$ cat config.mk
export PLATFORM = ihp-sg13g2
export DESIGN_NAME = pong_ball_engine_flat
export DESIGN_NICKNAME = d
export VERILOG_FILES = /design/src/rtl/pong_pkg.sv /design/src/rtl/pong_ball_engine_if.sv /design/src/rtl/pong_collide.sv /design/src/rtl/pong_ball_engine.sv /design/src/flat_wrapper.sv
export SDC_FILE = /design/constraint.sdc
export NUM_CORES = 1
export LEC_CHECK = 0
export BUFFER_PORTS_ARGS = -buffer_cell sg13g2_buf_4
export CELL_PAD_IN_SITES_DETAIL_PLACEMENT = 0
export CELL_PAD_IN_SITES_GLOBAL_PLACEMENT = 2
export CORE_ASPECT_RATIO = 1.25
export CORE_MARGIN = 20
export CORE_UTILIZATION = 38
export CTS_BUF_LIST = sg13g2_buf_8 sg13g2_buf_16
export CTS_CLUSTER_DIAMETER = 80
export DETAILED_ROUTE_END_ITERATION = 8
export GPL_TIMING_DRIVEN = 0
export PLACE_DENSITY = 0.87
export SLEW_MARGIN = 10
export SYNTH_ARGS = -nofsm -noshare
export SYNTH_HDL_FRONTEND = slang
export SYNTH_HIERARCHICAL = 1
export SYNTH_SLANG_ARGS = --single-unit
$ cat constraint.sdc
create_clock -name clk -period 3.1 [get_ports clk]
set_input_delay 0.465 -clock clk [delete_from_list [all_inputs] [get_ports clk]]
set_output_delay 0.465 -clock clk [all_outputs]
set_load 0.02 [all_outputs]
$ cat src/rtl/pong_pkg.sv
// rtl/pong_pkg.sv - shared playfield geometry, ball constants and FSM encoding
package pong_pkg;

  // One sign bit and headroom so paddle row + PAD_H never wraps.
  typedef logic signed [11:0] coord_t;

  localparam coord_t BALL_SIZE   = 12'sd12;
  localparam coord_t SPEED       = 12'sd2;
  localparam coord_t TOP_Y       = 12'sd11;
  localparam coord_t BOTTOM_Y    = 12'sd469;
  localparam coord_t LPAD_X      = 12'sd40;
  localparam coord_t RPAD_X      = 12'sd600;
  localparam coord_t PAD_H       = 12'sd100;
  localparam coord_t LEFT_LIMIT  = 12'sd10;
  localparam coord_t RIGHT_LIMIT = 12'sd630;
  localparam coord_t CENTER_X    = 12'sd314;
  localparam coord_t CENTER_Y    = 12'sd234;

  localparam logic [5:0] SERVE_DELAY = 6'd60;
  localparam logic [2:0] LIVES_INIT  = 3'd7;

  typedef enum logic [1:0] {
    ST_IDLE,
    ST_SERVE,
    ST_PLAY,
    ST_OVER
  } state_t;

  function automatic coord_t to_coord(input logic [9:0] v);
    return {2'b00, v};
  endfunction

endpackage

$ cat src/rtl/pong_ball_engine_if.sv
// rtl/pong_ball_engine_if.sv - frame/paddle inputs and ball/lives outputs of the ball engine
interface pong_ball_engine_if;

  logic       frame_tick;
  logic       start;
  logic [9:0] posbarraiy;
  logic [9:0] posbarrady;
  logic [9:0] posx;
  logic [9:0] posy;
  logic [2:0] vidasi;
  logic [2:0] vidasd;
  logic       game_over;
  logic       hit;

  modport master (
    output frame_tick, start, posbarraiy, posbarrady,
    input  posx, posy, vidasi, vidasd, game_over, hit
  );

  modport slave (
    input  frame_tick, start, posbarraiy, posbarrady,
    output posx, posy, vidasi, vidasd, game_over, hit
  );

endinterface

$ cat src/rtl/pong_collide.sv
// rtl/pong_collide.sv - one-frame ball step with wall/paddle bounces and miss detection
module pong_collide
  import pong_pkg::*;
(
  input  coord_t pos_x,
  input  coord_t pos_y,
  input  logic   dx_neg,
  input  logic   dy_neg,
  input  coord_t pad_l_y,
  input  coord_t pad_r_y,
  output coord_t next_x,
  output coord_t next_y,
  output logic   next_dx_neg,
  output logic   next_dy_neg,
  output logic   hit_l,
  output logic   hit_r,
  output logic   miss_l,
  output logic   miss_r
);

  coord_t raw_x;
  coord_t raw_y;
  logic   ovl_l;
  logic   ovl_r;

  always_comb begin
    raw_x       = dx_neg ? pos_x - SPEED : pos_x + SPEED;
    raw_y       = dy_neg ? pos_y - SPEED : pos_y + SPEED;
    next_y      = raw_y;
    next_dy_neg = dy_neg;
    if (raw_y <= TOP_Y) begin
      next_y      = TOP_Y;
      next_dy_neg = 1'b0;
    end else if (raw_y + BALL_SIZE >= BOTTOM_Y) begin
      next_y      = BOTTOM_Y - BALL_SIZE;
      next_dy_neg = 1'b1;
    end

    // Overlap uses the wall-corrected row so a corner bounce still meets the paddle.
    ovl_l = (next_y + BALL_SIZE > pad_l_y) && (next_y < pad_l_y + PAD_H);
    ovl_r = (next_y + BALL_SIZE > pad_r_y) && (next_y < pad_r_y + PAD_H);

    hit_l = dx_neg && (pos_x > LPAD_X) && (raw_x <= LPAD_X) && ovl_l;
    hit_r = !dx_neg && (pos_x + BALL_SIZE < RPAD_X) &&
            (raw_x + BALL_SIZE >= RPAD_X) && ovl_r;

    next_x      = raw_x;
    next_dx_neg = dx_neg;
    if (hit_l) begin
      next_x      = LPAD_X + 12'sd1;
      next_dx_neg = 1'b0;
    end else if (hit_r) begin
      next_x      = RPAD_X - BALL_SIZE - 12'sd1;
      next_dx_neg = 1'b1;
    end

    miss_l = !hit_l && (raw_x <= LEFT_LIMIT);
    miss_r = !hit_r && (raw_x + BALL_SIZE >= RIGHT_LIMIT);
  end

endmodule

$ cat src/rtl/pong_ball_engine.sv
// rtl/pong_ball_engine.sv - per-frame ball motion, scoring and serve/game FSM
module pong_ball_engine
  import pong_pkg::*;
(
  input  logic                 clk,
  input  logic                 reset,
  pong_ball_engine_if.slave    bus
);

  state_t     state_q, state_d;
  logic [5:0] cnt_q, cnt_d;
  coord_t     x_q, x_d;
  coord_t     y_q, y_d;
  logic       dxn_q, dxn_d;
  logic       dyn_q, dyn_d;
  logic [2:0] li_q, li_d;
  logic [2:0] ld_q, ld_d;
  logic       go_q, go_d;
  logic       hit_q, hit_d;

  coord_t c_x, c_y;
  logic   c_dxn, c_dyn;
  logic   c_hit_l, c_hit_r, c_miss_l, c_miss_r;

  pong_collide u_collide (
    .pos_x       (x_q),
    .pos_y       (y_q),
    .dx_neg      (dxn_q),
    .dy_neg      (dyn_q),
    .pad_l_y     (to_coord(bus.posbarraiy)),
    .pad_r_y     (to_coord(bus.posbarrady)),
    .next_x      (c_x),
    .next_y      (c_y),
    .next_dx_neg (c_dxn),
    .next_dy_neg (c_dyn),
    .hit_l       (c_hit_l),
    .hit_r       (c_hit_r),
    .miss_l      (c_miss_l),
    .miss_r      (c_miss_r)
  );

  always_comb begin
    state_d = state_q;
    cnt_d   = cnt_q;
    x_d     = x_q;
    y_d     = y_q;
    dxn_d   = dxn_q;
    dyn_d   = dyn_q;
    li_d    = li_q;
    ld_d    = ld_q;
    hit_d   = 1'b0;

    case (state_q)
      ST_IDLE: begin
        if (bus.start) begin
          state_d = ST_SERVE;
          cnt_d   = SERVE_DELAY;
        end
      end
      ST_SERVE: begin
        if (bus.frame_tick) begin
          if (cnt_q == 6'd0) state_d = ST_PLAY;
          else               cnt_d   = cnt_q - 6'd1;
        end
      end
      ST_PLAY: begin
        if (bus.frame_tick) begin
          x_d   = c_x;
          y_d   = c_y;
          dxn_d = c_dxn;
          dyn_d = c_dyn;
          hit_d = c_hit_l | c_hit_r;
          if (c_miss_l || c_miss_r) begin
            x_d     = CENTER_X;
            y_d     = CENTER_Y;
            cnt_d   = SERVE_DELAY;
            state_d = ST_SERVE;
            // The next serve heads toward whoever just lost the point.
            if (c_miss_l) begin
              li_d  = (li_q == 3'd0) ? 3'd0 : li_q - 3'd1;
              dxn_d = 1'b1;
            end else begin
              ld_d  = (ld_q == 3'd0) ? 3'd0 : ld_q - 3'd1;
              dxn_d = 1'b0;
            end
            if ((c_miss_l && li_d == 3'd0) || (c_miss_r && ld_d == 3'd0))
              state_d = ST_OVER;
          end
        end
      end
      ST_OVER: begin
        if (bus.start) begin
          li_d    = LIVES_INIT;
          ld_d    = LIVES_INIT;
          dxn_d   = 1'b0;
          dyn_d   = 1'b0;
          cnt_d   = SERVE_DELAY;
          state_d = ST_SERVE;
        end
      end
      default: state_d = ST_IDLE;
    endcase

    go_d = (state_d == ST_OVER);
  end

  always_ff @(posedge clk or negedge reset) begin
    if (!reset) begin
      state_q <= ST_IDLE;
      cnt_q   <= 6'd0;
      x_q     <= CENTER_X;
      y_q     <= CENTER_Y;
      dxn_q   <= 1'b0;
      dyn_q   <= 1'b0;
      li_q    <= LIVES_INIT;
      ld_q    <= LIVES_INIT;
      go_q    <= 1'b0;
      hit_q   <= 1'b0;
    end else begin
      state_q <= state_d;
      cnt_q   <= cnt_d;
      x_q     <= x_d;
      y_q     <= y_d;
      dxn_q   <= dxn_d;
      dyn_q   <= dyn_d;
      li_q    <= li_d;
      ld_q    <= ld_d;
      go_q    <= go_d;
      hit_q   <= hit_d;
    end
  end

  assign bus.posx      = x_q[9:0];
  assign bus.posy      = y_q[9:0];
  assign bus.vidasi    = li_q;
  assign bus.vidasd    = ld_q;
  assign bus.game_over = go_q;
  assign bus.hit       = hit_q;

endmodule

$ cat src/flat_wrapper.sv
// flat-port wrapper written by rule: the top's interface ports become plain ports
module pong_ball_engine_flat import pong_pkg::*;
  (clk, reset, bus_frame_tick, bus_start, bus_posbarraiy, bus_posbarrady, bus_posx, bus_posy, bus_vidasi, bus_vidasd, bus_game_over, bus_hit);
  pong_ball_engine_if bus_i ();
  input  logic clk;
  input  logic reset;
  input wire logic [$bits(bus_i.frame_tick)-1:0] bus_frame_tick;
  input wire logic [$bits(bus_i.start)-1:0] bus_start;
  input wire logic [$bits(bus_i.posbarraiy)-1:0] bus_posbarraiy;
  input wire logic [$bits(bus_i.posbarrady)-1:0] bus_posbarrady;
  output wire logic [$bits(bus_i.posx)-1:0] bus_posx;
  output wire logic [$bits(bus_i.posy)-1:0] bus_posy;
  output wire logic [$bits(bus_i.vidasi)-1:0] bus_vidasi;
  output wire logic [$bits(bus_i.vidasd)-1:0] bus_vidasd;
  output wire logic [$bits(bus_i.game_over)-1:0] bus_game_over;
  output wire logic [$bits(bus_i.hit)-1:0] bus_hit;
  assign bus_i.frame_tick = bus_frame_tick;
  assign bus_i.start = bus_start;
  assign bus_i.posbarraiy = bus_posbarraiy;
  assign bus_i.posbarrady = bus_posbarrady;
  assign bus_posx = bus_i.posx;
  assign bus_posy = bus_i.posy;
  assign bus_vidasi = bus_i.vidasi;
  assign bus_vidasd = bus_i.vidasd;
  assign bus_game_over = bus_i.game_over;
  assign bus_hit = bus_i.hit;
  pong_ball_engine u_core (.clk(clk), .reset(reset), .bus(bus_i));
endmodule
==> impl_metrics.csv, run 1 <==
group,metric,value,unit
finish,syn_to_final_growth,18.81,%
sta,drv_fanout,0,
detailed_routing,wirelength,28940,um
clocking,path_clk_slew,0.03,ns
pwr,p_leak,937.7,nW
sta,achievable-frequency,341.6,MHz
placement,place_hpwl,23080,um
finish,layout.nets,1101,
finish,antenna_cells,0,
global_routing,grt_start_max_net_pins,9,
pwr,p_total,0.004196,W
clocking,cts_hold_buf,0,
finish,multi_input_area,0.007245,sq mm
worst_setup_path,end_kind,"flop",
clocking,cts_buffers,9,
clocking,clk_latency,0.18,ns
logic_synthesis,ys_ff_latch,42,
worst_setup_path,crit_type,"flop to flop",
global_routing,grt_pass1_wl,44680,um
detailed_routing,wl_per_cell,26.77,um
logic_synthesis,ys_seq_area_frac,0.1966,
finish,fillCellCount,1792,
detailed_routing,drc,0,
floorplan,row_count,48,
floorplan,die_w,188.4,um
worst_setup_path,cp_top_family,"buffers and inverters",
global_routing,antenna_found_initial,0,
pwr,vdd_drop_max,6.473,mV
detailed_routing,via_per_inst,6.516,
clocking,cts_tree,"done",
detailed_routing,drtAntennaViolNets,0,
status,status,"finished clean",
floorplan,io-pin-count,52,
global_routing,top_usage_layer,"Metal2",
floorplan,start_util,0.3902,
floorplan,tap-cell-count,0,
logic_synthesis,yosysUniqueCellTypes,38,
placement,io_buffer_count,43,
logic_synthesis,synth_comb_area_leader,"simple AND/OR/NAND/NOR gates",
clocking,cts_sinks,42,
finish,area.sequential,0.002061,sq mm
sta,slew_headroom,0.8313,
worst_setup_path,max_stage_delay,0.23,ns
job,max_cap_violations,0,
logic_synthesis,synthSimpleGateAreaFrac,0.3532,
worst_setup_path,arrival,2.98,ns
logic_synthesis,synth_area_per_cell,11.45,sq um
finish,fin_util,0.4635,
global_routing,grt_util_metal3,0.1215,
global_routing,grtUsageTotal,0.08987,
sta,worst_pin_slew,0.4230,ns
sta,hold_violations,0,
logic_synthesis,synth_top_cell_area_share,0.1966,
worst_setup_path,startpoint_type,"flop",
sta,drv_slew,0,
logic_synthesis,synth_warnings,5,
floorplan,fp.dieArea,0.04250,sq mm
global_routing,overflow,0,
logic_synthesis,synthTopCellsByArea,"dfrbpq_1 20%, o21ai_1 8.7%, nand2_1 6.4%, a21oi_1 5.4%, buf_1 5.0%",
worst_setup_path,critPathRequiredTime,3.15,ns
worst_setup_path,cp_num_buf_inv,11,
sta,finalSetupViolCount,0,
min_path,hold_path.class,"flop to flop",
logic_synthesis,syn_inst,914,
global_routing,grt_pass1_vias,6769,
finish,drive_above_1_share,0.1425,
logic_synthesis,synth-compound-area-share,0.2456,
sta,fin_skew,0.004873,ns
pwr,p_per_area,337.4,mW/mm^2
logic_synthesis,synth_top_cell_by_area,"dfrbpq_1",
worst_setup_path,cpMaxStageDelayCell,"a221oi_1",
global_routing,grtUsagemetal4,0.004627,
worst_setup_path,cpMostUsedCell,"buf_2",
clocking,cts_root_buf,"buf_8",
logic_synthesis,synthMuxAreaShare,0.02081,
clocking,htreeDepth,3,
detailed_routing,dr.pass1.iters,5,
detailed_routing,first_iter_violations,517,
detailed_routing,vias,7044,
sta,fin_crit_sh,0.9444,
floorplan,core_area,0.02682,sq mm
clocking,cts_max_path_buffers,2,
sta,fin_crit,2.928,ns
global_routing,grt_use_metal2,0.2490,
placement,place_congestion,0.5019,
floorplan,die_h,225.5,um
worst_setup_path,crit_fanout,8,
logic_synthesis,synthXorXnorAreaFrac,0.06242,
logic_synthesis,syn_area,0.01047,sq mm
==> placed cells by master, fill, tap and decap left out, types with 5 or more instances in the layout <==
cell      netlist  final
xor2_1          9      9
o21ai_1       100    100
a21oi_1        62     59
nand3b_1       12     12
inv_1          62     64
xnor2_1        36     36
nor4_1         17     13
mux2_1         12     11
a22oi_1        33     33
nor2_1         53     52
nor4_2          4      8
nand3_1        39     39
buf_1          72    134
nor3_2          3      7
nand2_1        92     91
dfrbpq_1       42     40
buf_4           6     59
tielo           2     14
a21o_1         31     31
buf_2          16     36
nor3_1         43     39
a21oi_2         2      5
or3_1           8      8
or2_1          10     10
buf_8           5     19
nand2b_1       26     26
nor2b_1        25     23
and2_1         25     25
a221oi_1       22     22
and3_1         14     14
nand4_1        14     14
==> cell usage after synthesis (all sizes together) <==
cell / number
a21o: 31
a21oi: 64
a221oi: 22
a22oi: 33
and2: 25
and3: 14
and4: 5
buf: 100
dfrbpq: 42
inv: 62
mux2: 12
nand2: 93
nand2b: 26
nand3: 39
nand3b: 12
nand4: 14
nor2: 56
nor2b: 27
nor3: 46
nor4: 21
o21ai: 100
or2: 10
or3: 9
or4: 4
tielo: 2
xnor2: 36
xor2: 9
==> final cells by class <==
cell class / instances / share of cell area
plain buffers: 98 / 0.07325
inverters: 62 / 0.02773
tie cells: 14 / 0.008172
flip-flops and latches: 42 / 0.1658
clock inverters: 6 / 0.002627
clock buffers: 9 / 0.01707
multi-input cells: 708 / 0.5827
repair buffers: 142 / 0.1227
==> sequential cells by signal (all words and copies together), names as in the netlist <==
name,count
u_core/dyn_q,1
u_core/bus.vidasd,3
u_core/state_q,2
u_core/cnt_q,6
u_core/bus.vidasi,3
u_core/y_q,12
u_core/x_q,12
u_core/bus.hit,1
u_core/bus.game_over,1
u_core/dxn_q,1
==> tightest hold or removal path, cell delays in order (launching register included) <==
cell	delay, ns
dfrbpq_1	0.18
nand2_1	0.04
o21ai_1	0.04
==> worst paths after layout <==
kind,slack (ns),depth (start not counted),startpoint,end
max,0.17,25,u_core/dyn_q$_DFFE_PN0P_,u_core/x_q[2]$_DFFE_PN0P_
min,0.28,2,u_core/y_q[10]$_DFFE_PN0P_,u_core/y_q[10]$_DFFE_PN0P_
max reg2reg,0.17,25,u_core/dyn_q$_DFFE_PN0P_,u_core/x_q[2]$_DFFE_PN0P_
min reg2reg,0.28,2,u_core/y_q[10]$_DFFE_PN0P_,u_core/y_q[10]$_DFFE_PN0P_
max in group asynchronous,1.76,4,reset,u_core/y_q[10]$_DFFE_PN0P_
min in group asynchronous,0.70,2,reset,u_core/cnt_q[2]$_DFFE_PN0P_
==> report_power, final <==
group          total [W]  internal [W]  switching [W]
logic            0.00278       0.00117        0.00161
registers        0.00104      0.000957      0.0000810
clock network   0.000374      0.000219       0.000155
==> stage by stage <==
step | setup slack (ns) | area [sq um] | setup TNS (ns) | cells | hold WS (ns)
after floorplan | 0.5787 | 10550 | 0 | 926 | 0.2601
after global placement | -0.3547 | 11180 | -1.811 | 969 | 0.2702
after detailed placement | -0.7723 | 11570 | -4.361 | 1023 | 0.2767
after CTS | 0.006722 | 12070 | 0 | 1059 | 0.2856
after global routing | -0.01317 | 12430 | -0.02232 | 1081 | 0.3096
final | 0.1722 | 12430 | 0 | 1081 | 0.2825
==> kinds of logic after synthesis <==
kind of cell	Yosys count
mux	12
other cells	2
compound gates	250
flops	42
xor+xnor	45
simple gates	401
buf+inv	162
==> layer usage <==
metal / up-vias / wire length, um
Metal1: 3508 / -
Metal2: 3287 / 15620
Metal3: 247 / 11280
Metal4: 2 / 2034
Metal5: - / 6
==> repair_timing <==
action | 4_1_cts | 5_1_grt
setup buffers | 23 | 22
pin swaps | 16 | 28
gates resized for setup | 18 | 45
endpoints found under the setup margin | 6 | 6
No activity file was read; power rests on OpenSTA's default activity.
==> run 2, diff against run 1 <==
CELL_PAD_IN_SITES_DETAIL_PLACEMENT = 1   (was 0)
==> run 2 against run 1 <==
Effect of this change:
- wire length grew 6.9%
- core utilization grew 0.99 points
- clock power grew 1%
- cell area grew 2.1%
- via count grew 1.7%
- setup slack gained 0.0049 ns
- sequential power is essentially flat
- clock-buffer cell count is the same
==> impl_metrics.csv, run 2 (synthesis results as in run 1) <==
group,metric,value,unit
sta,finalSetupViolCount,0,
finish,syn_to_final_growth,21.36,%
status,status,"finished clean",
finish,layout.nets,1116,
floorplan,core_area,0.02682,sq mm
clocking,clk_latency,0.18,ns
sta,drv_fanout,0,
pwr,vdd_drop_max,4.160,mV
clocking,cts_root_buf,"buf_8",
floorplan,fp.dieArea,0.04250,sq mm
detailed_routing,drtAntennaViolNets,0,
worst_setup_path,crit_fanout,8,
clocking,cts_tree,"done",
detailed_routing,dr.max_layer_used,"Metal5",
floorplan,row_count,48,
finish,stdcell_count,1096,
detailed_routing,dr.pass1.iters,5,
clocking,cts_hold_buf,0,
placement,io_buffer_count,43,
floorplan,tap-cell-count,0,
floorplan,start_util,0.3902,
placement,place_hpwl,24490,um
global_routing,grt_pass1_vias,7008,
global_routing,grt_pass1_wl,47440,um
sta,achievable-frequency,342.1,MHz
floorplan,die_h,225.5,um
clocking,cts_buffers,9,
finish,layout_common_cells,"143 x buf_1, 100 x o21ai_1, 91 x nand2_1",
worst_setup_path,arrival,2.97,ns
sta,hold_violations,0,
clocking,path_clk_slew,0.03,ns
detailed_routing,first_iter_violations,383,
finish,layout_commonest_cell,"buf_1",
worst_setup_path,end_kind,"flop",
placement,dp_cells,1023,
floorplan,io-pin-count,52,
finish,fin_util,0.4735,
min_path,hold_path.class,"flop to flop",
finish,area.sequential,0.002063,sq mm
clocking,htreeDepth,3,
sta,fin_skew,0.005138,ns
finish,multi_input_area,0.007267,sq mm
worst_setup_path,critPathRequiredTime,3.14,ns
global_routing,grtUsageTotal,0.09551,
finish,top_regs,"u_core/x_q x12, u_core/y_q x12, u_core/cnt_q x6",
detailed_routing,wl_metal4,1600,um
global_routing,grt_start_max_net_pins,9,
sta,drv_slew,0,
finish,antenna_cells,0,
sta,fin_crit_sh,0.9428,
sta,fin_crit,2.923,ns
detailed_routing,vias,7162,
detailed_routing,drc,0,
detailed_routing,wirelength,30940,um
clocking,cts_max_path_buffers,2,
placement,place_congestion,0.5019,
job,max_cap_violations,0,
clocking,cts_sinks,42,
sta,tns,0,ns
finish,drive_above_1_share,0.1496,
worst_setup_path,startpoint_type,"flop",
worst_setup_path,crit_type,"flop to flop",
detailed_routing,wl_per_cell,28.23,um
detailed_routing,wl_metal2,17670,um
sta,slew_headroom,0.8348,
floorplan,die_w,188.4,um
global_routing,antenna_found_initial,0,
detailed_routing,route.metal3.wl,11660,um
pwr,p_per_area,339.8,mW/mm^2
finish,fillCellCount,2076,
pwr,p_leak,832.5,nW
detailed_routing,via_per_inst,6.535,
sta,worst_pin_slew,0.4141,ns
global_routing,overflow,0,
==> run 2: cell types whose count changed in the layout (fill, tap and decap cells not counted), moves of 2 or more <==
cell,change
nor4_2,+2
buf_8,+5
buf_4,+2
nor4_1,-2
buf_2,-2
buf_1,+9
==> run 2: cell type report <==
type / instances / area share
Sequential cell: 42 / 0.1624
Clock buffer: 9 / 0.01671
Multi-Input combinational cell: 708 / 0.5721
Tie cell: 14 / 0.008000
Timing Repair Buffer: 157 / 0.1370
Buffer: 98 / 0.07371
Clock inverter: 6 / 0.002571
Inverter: 62 / 0.02743
==> run 2: layer usage <==
metal   vias up  GRT usage
Metal1     3543          -
Metal2     3378     0.2694
Metal3      238     0.1261
Metal4        3   0.003996
Metal5        -          0
==> run 2: worst paths after layout <==
path	start	cells after the start	slack [ns]	to
worst max-delay path	u_core/y_q[5]$_DFFE_PN1P_	25	0.18	u_core/dxn_q$_DFFE_PN0P_
worst min-delay path	u_core/y_q[10]$_DFFE_PN0P_	2	0.28	u_core/y_q[10]$_DFFE_PN0P_
worst max register to register	u_core/y_q[5]$_DFFE_PN1P_	25	0.18	u_core/dxn_q$_DFFE_PN0P_
worst min register to register	u_core/y_q[10]$_DFFE_PN0P_	2	0.28	u_core/y_q[10]$_DFFE_PN0P_
max in group asynchronous	reset	4	1.75	u_core/y_q[1]$_DFFE_PN1P_
min in group asynchronous	reset	2	0.70	u_core/x_q[11]$_DFFE_PN0P_
==> run 2: critical path, stage by stage, from the launching register on <==
cell,delay [ns]
dfrbpq_2,0.20
inv_4,0.03
buf_16,0.07
buf_8,0.08
nor4_2,0.12
buf_2,0.11
buf_2,0.08
a22oi_1,0.09
xnor2_1,0.16
a21o_1,0.16
nor4_2,0.16
buf_2,0.13
buf_1,0.07
a21o_1,0.09
buf_8,0.10
buf_8,0.08
buf_16,0.07
a22oi_1,0.05
o21ai_1,0.17
a221oi_1,0.11
o21ai_1,0.13
nand4_1,0.13
buf_4,0.13
a21oi_1,0.09
a21oi_1,0.07
o21ai_1,0.10
==> run 2: repair_timing <==
action                     4_1_cts  5_1_grt
hold endpoints to repair         0        0
setup buffers                   39       22
resized for setup               18       61
setup endpoints to repair        6        6
pin swaps                       20       37
==> run 2: through the flow <==
step	hold slack (ns)	instance area (sq um)	worst slack, ns	total power [W]
CTS	0.2853	12190	0.0002489	0.004147
global placement	0.2702	11180	-0.3547	0.003555
finish	0.2846	12700	0.1772	0.004315
detailed placement	0.2778	11570	-0.8092	0.003653
floorplan	0.2601	10550	0.5787	0.002834
global route	0.3006	12700	-0.02580	0.004630
==> run 2: where the power goes <==
group | switching [W] | internal, W
sequential | 0.0000842 | 0.000957
clock | 0.000158 | 0.000219
combinational | 0.00167 | 0.00123
==> run 3, diff against run 2 <==
ABC_AREA = 1   (was default)
CORE_UTILIZATION = 36   (was 38)
==> run 3 against run 2 <==
Effect of this change:
- sequential share of layout area rose by 4.7 points
- register-to-register slack got worse by 0.03 ns
- global-route usage fell by 2.3 points
- synthesized cell count fell by 20%
- critical path type unchanged
- critical endpoint unchanged
==> impl_metrics.csv, run 3 <==
group,metric,value,unit
status,status,"finished clean",
sta,hold_ws,0.2899,ns
sta,fin_crit_sh,0.9537,
logic_synthesis,synth_most_common_cell,"nand2_1",
finish,fin_util,0.4532,
worst_setup_path,reg2reg_depth,32,
finish,syn_to_final_growth,21.62,%
logic_synthesis,synth_warnings,5,
worst_setup_path,cpMostUsedCell,"nand2_2",
global_routing,grt_pass1_vias,4790,
worst_setup_path,cp_num_buf_inv,4,
clocking,cts_root_buf,"buf_8",
min_path,hold_path.class,"flop to flop",
global_routing,grtUsageTotal,0.07201,
sta,fin_skew,0.004984,ns
logic_synthesis,synth_top_cell_by_area,"dfrbpq_1",
sta,slew_headroom,0.8882,
finish,layout_common_cells,"154 x nand2_1, 113 x inv_1, 83 x buf_1",
finish,fillCellCount,1719,
min_path,hold-path-cell-count,2,
detailed_routing,wl_metal2,11690,um
placement,place_congestion,0.5382,
floorplan,die_w,174.0,um
sta,rsz0062_at_grt,"true",
logic_synthesis,ys.flop_type,"dfrbpq_1",
clocking,path_clk_slew,0.03,ns
finish,drive_above_1_share,0.1934,
logic_synthesis,syn_inst,735,
sta,drv_slew,0,
worst_setup_path,critPathRequiredTime,3.16,ns
floorplan,row_count,43,
clocking,cts_hold_buf,0,
finish,layout_commonest_cell,"nand2_1",
detailed_routing,wl_metal4,365,um
floorplan,start_util,0.3727,
worst_setup_path,max_stage_delay,0.21,ns
clocking,cts_max_path_buffers,2,
floorplan,core_area,0.02169,sq mm
global_routing,grt_pass1_wl,30120,um
detailed_routing,dr.max_layer_used,"Metal4",
worst_setup_path,end_kind,"flop",
floorplan,io-pin-count,52,
sta,finalSetupViolCount,0,
placement,io_buffer_count,51,
detailed_routing,wl_per_cell,22.47,um
worst_setup_path,startpoint_type,"flop",
sta,hold_violations,0,
sta,achievable-frequency,338.2,MHz
floorplan,fp.dieArea,0.03612,sq mm
min_path,hold_end,"u_core/x_q[4]$_DFFE_PN1P_",
logic_synthesis,synth_area_per_cell,11.00,sq um
logic_synthesis,synthTopCellsByCount,"164 x nand2_1, 111 x inv_1, 63 x nor2_1",
clocking,cts_tree,"done",
detailed_routing,dr.pass1.iters,4,
sta,tns,0,ns
worst_setup_path,path_depth,32,
finish,top_regs,"u_core/x_q x12, u_core/y_q x12, u_core/cnt_q x6",
finish,antenna_cells,0,
sta,worst_pin_slew,0.2802,ns
clocking,htreeDepth,3,
clocking,cts_buffers,9,
detailed_routing,route.metal3.wl,7694,um
floorplan,tap-cell-count,0,
global_routing,antenna_found_initial,0,
logic_synthesis,ys_seq_area_frac,0.2546,
job,max_cap_violations,0,
sta,drv_fanout,0,
logic_synthesis,syn_area,0.008083,sq mm
worst_setup_path,arrival,3.02,ns
clocking,cts_sinks,42,
worst_setup_path,crit_type,"flop to flop",
worst_setup_path,worstReg2RegStart,"u_core/dyn_q$_DFFE_PN0P_",
sta,fin_crit,2.956,ns
floorplan,die_h,207.5,um
detailed_routing,drc,0,
detailed_routing,first_iter_violations,180,
worst_setup_path,r2r-end,"u_core/dxn_q$_DFFE_PN0P_",
worst_setup_path,cpMaxStageDelayCell,"dfrbpq_2",
detailed_routing,vias,4869,
global_routing,grt_start_max_net_pins,9,
clocking,clk_latency,0.18,ns
detailed_routing,wirelength,19750,um
global_routing,overflow,0,
worst_setup_path,crit_fanout,5,
logic_synthesis,synth_top_cell_area_share,0.2546,
worst_setup_path,cp_top_family,"simple AND/OR/NAND/NOR gates",
worst_setup_path,crit_start,"u_core/dyn_q$_DFFE_PN0P_",
logic_synthesis,synthTopCellsByArea,"dfrbpq_1 25%, nand2_1 15%, inv_1 7.5%, o21ai_1 6.5%, xnor2_1 6.1%",
detailed_routing,via_per_inst,5.539,
logic_synthesis,yosysUniqueCellTypes,32,
worst_setup_path,rrSetupSlack,0.14,ns
detailed_routing,drtAntennaViolNets,0,
placement,place_hpwl,16080,um
logic_synthesis,ys_ff_latch,42,
min_path,hold_start,"u_core/x_q[4]$_DFFE_PN1P_",
finish,layout.nets,899,
run 3: cell count changes after synthesis, sizes merged, moves of 21 or more:
cell	before	now
and2	25	4
nor3	46	11
a21o	31	4
o21ai	100	58
a221oi	22	0
nand2	93	190
inv	62	120
buf	100	36
a21oi	64	31
run 3: cell families (layout without fill, tap and decap cells):
logic type             count (synthesis)  count (layout)  share of synthesized area
AND/OR/NAND/NOR                      369             369                     0.3825
flip-flops                            42              42                     0.2546
buffers and inverters                156             289                     0.1275
XOR/XNOR                              59              59                     0.1060
other                                  2              13                   0.001796
AO/OA/AOI/OAI                        107             107                     0.1277
run 3: final cells by class:
class | count | area (sq um) | share of cell area
buffer | 36 | 353.8 | 0.03599
clock buffer | 9 | 212.3 | 0.02159
clock inverter | 6 | 32.66 | 0.003322
inverter | 120 | 684.0 | 0.06958
multi-input combinational | 535 | 5111 | 0.5199
sequential | 42 | 2063 | 0.2099
tie | 13 | 94.35 | 0.009598
timing repair buffer | 118 | 1279 | 0.1301
run 3: tightest hold or removal path, stage by stage, from the launching register on:
cell and delay (ns):
dfrbpq_1 0.18, nand2_1 0.04, o21ai_1 0.04
run 3: per-stage QoR:
stage / instances / instance area [sq um] / setup WS [ns]
floorplan: 746 / 8163 / 0.5679
global placement: 797 / 8903 / 0.1746
detailed placement: 814 / 9027 / -0.3556
CTS: 837 / 9362 / 0.003040
global route: 879 / 9830 / -0.1703
finish: 879 / 9830 / 0.1436
run 3: repair_timing:
action | 4_1_cts | 5_1_grt
setup buffers | 8 | 42
endpoints found under the setup margin | 22 | 24
pin swaps | 6 | 32
gates resized for setup | 10 | 35
run 3: worst max-delay path by stage:
stage,end,slack [ns]
6_report,u_core/dxn_q$_DFFE_PN0P_,0.14
5_1_grt,u_core/x_q[2]$_DFFE_PN0P_,-0.17
4_1_cts,u_core/dxn_q$_DFFE_PN0P_,0.003
3_5_place_dp,u_core/x_q[2]$_DFFE_PN0P_,-0.36
3_3_place_gp,u_core/dxn_q$_DFFE_PN0P_,0.17
2_1_floorplan,u_core/dxn_q$_DFFE_PN0P_,0.57
run 3: routing by layer:
metal | GRT usage | vias up
Metal3 | 0.1022 | 63
Metal5 | 0 | -
Metal1 | - | 2587
Metal4 | 0.0006405 | 0
Metal2 | 0.1978 | 2219
Power of run 3 is not shown: default switching activity piles up to over one toggle a cycle in this logic, so the estimate is an artifact.
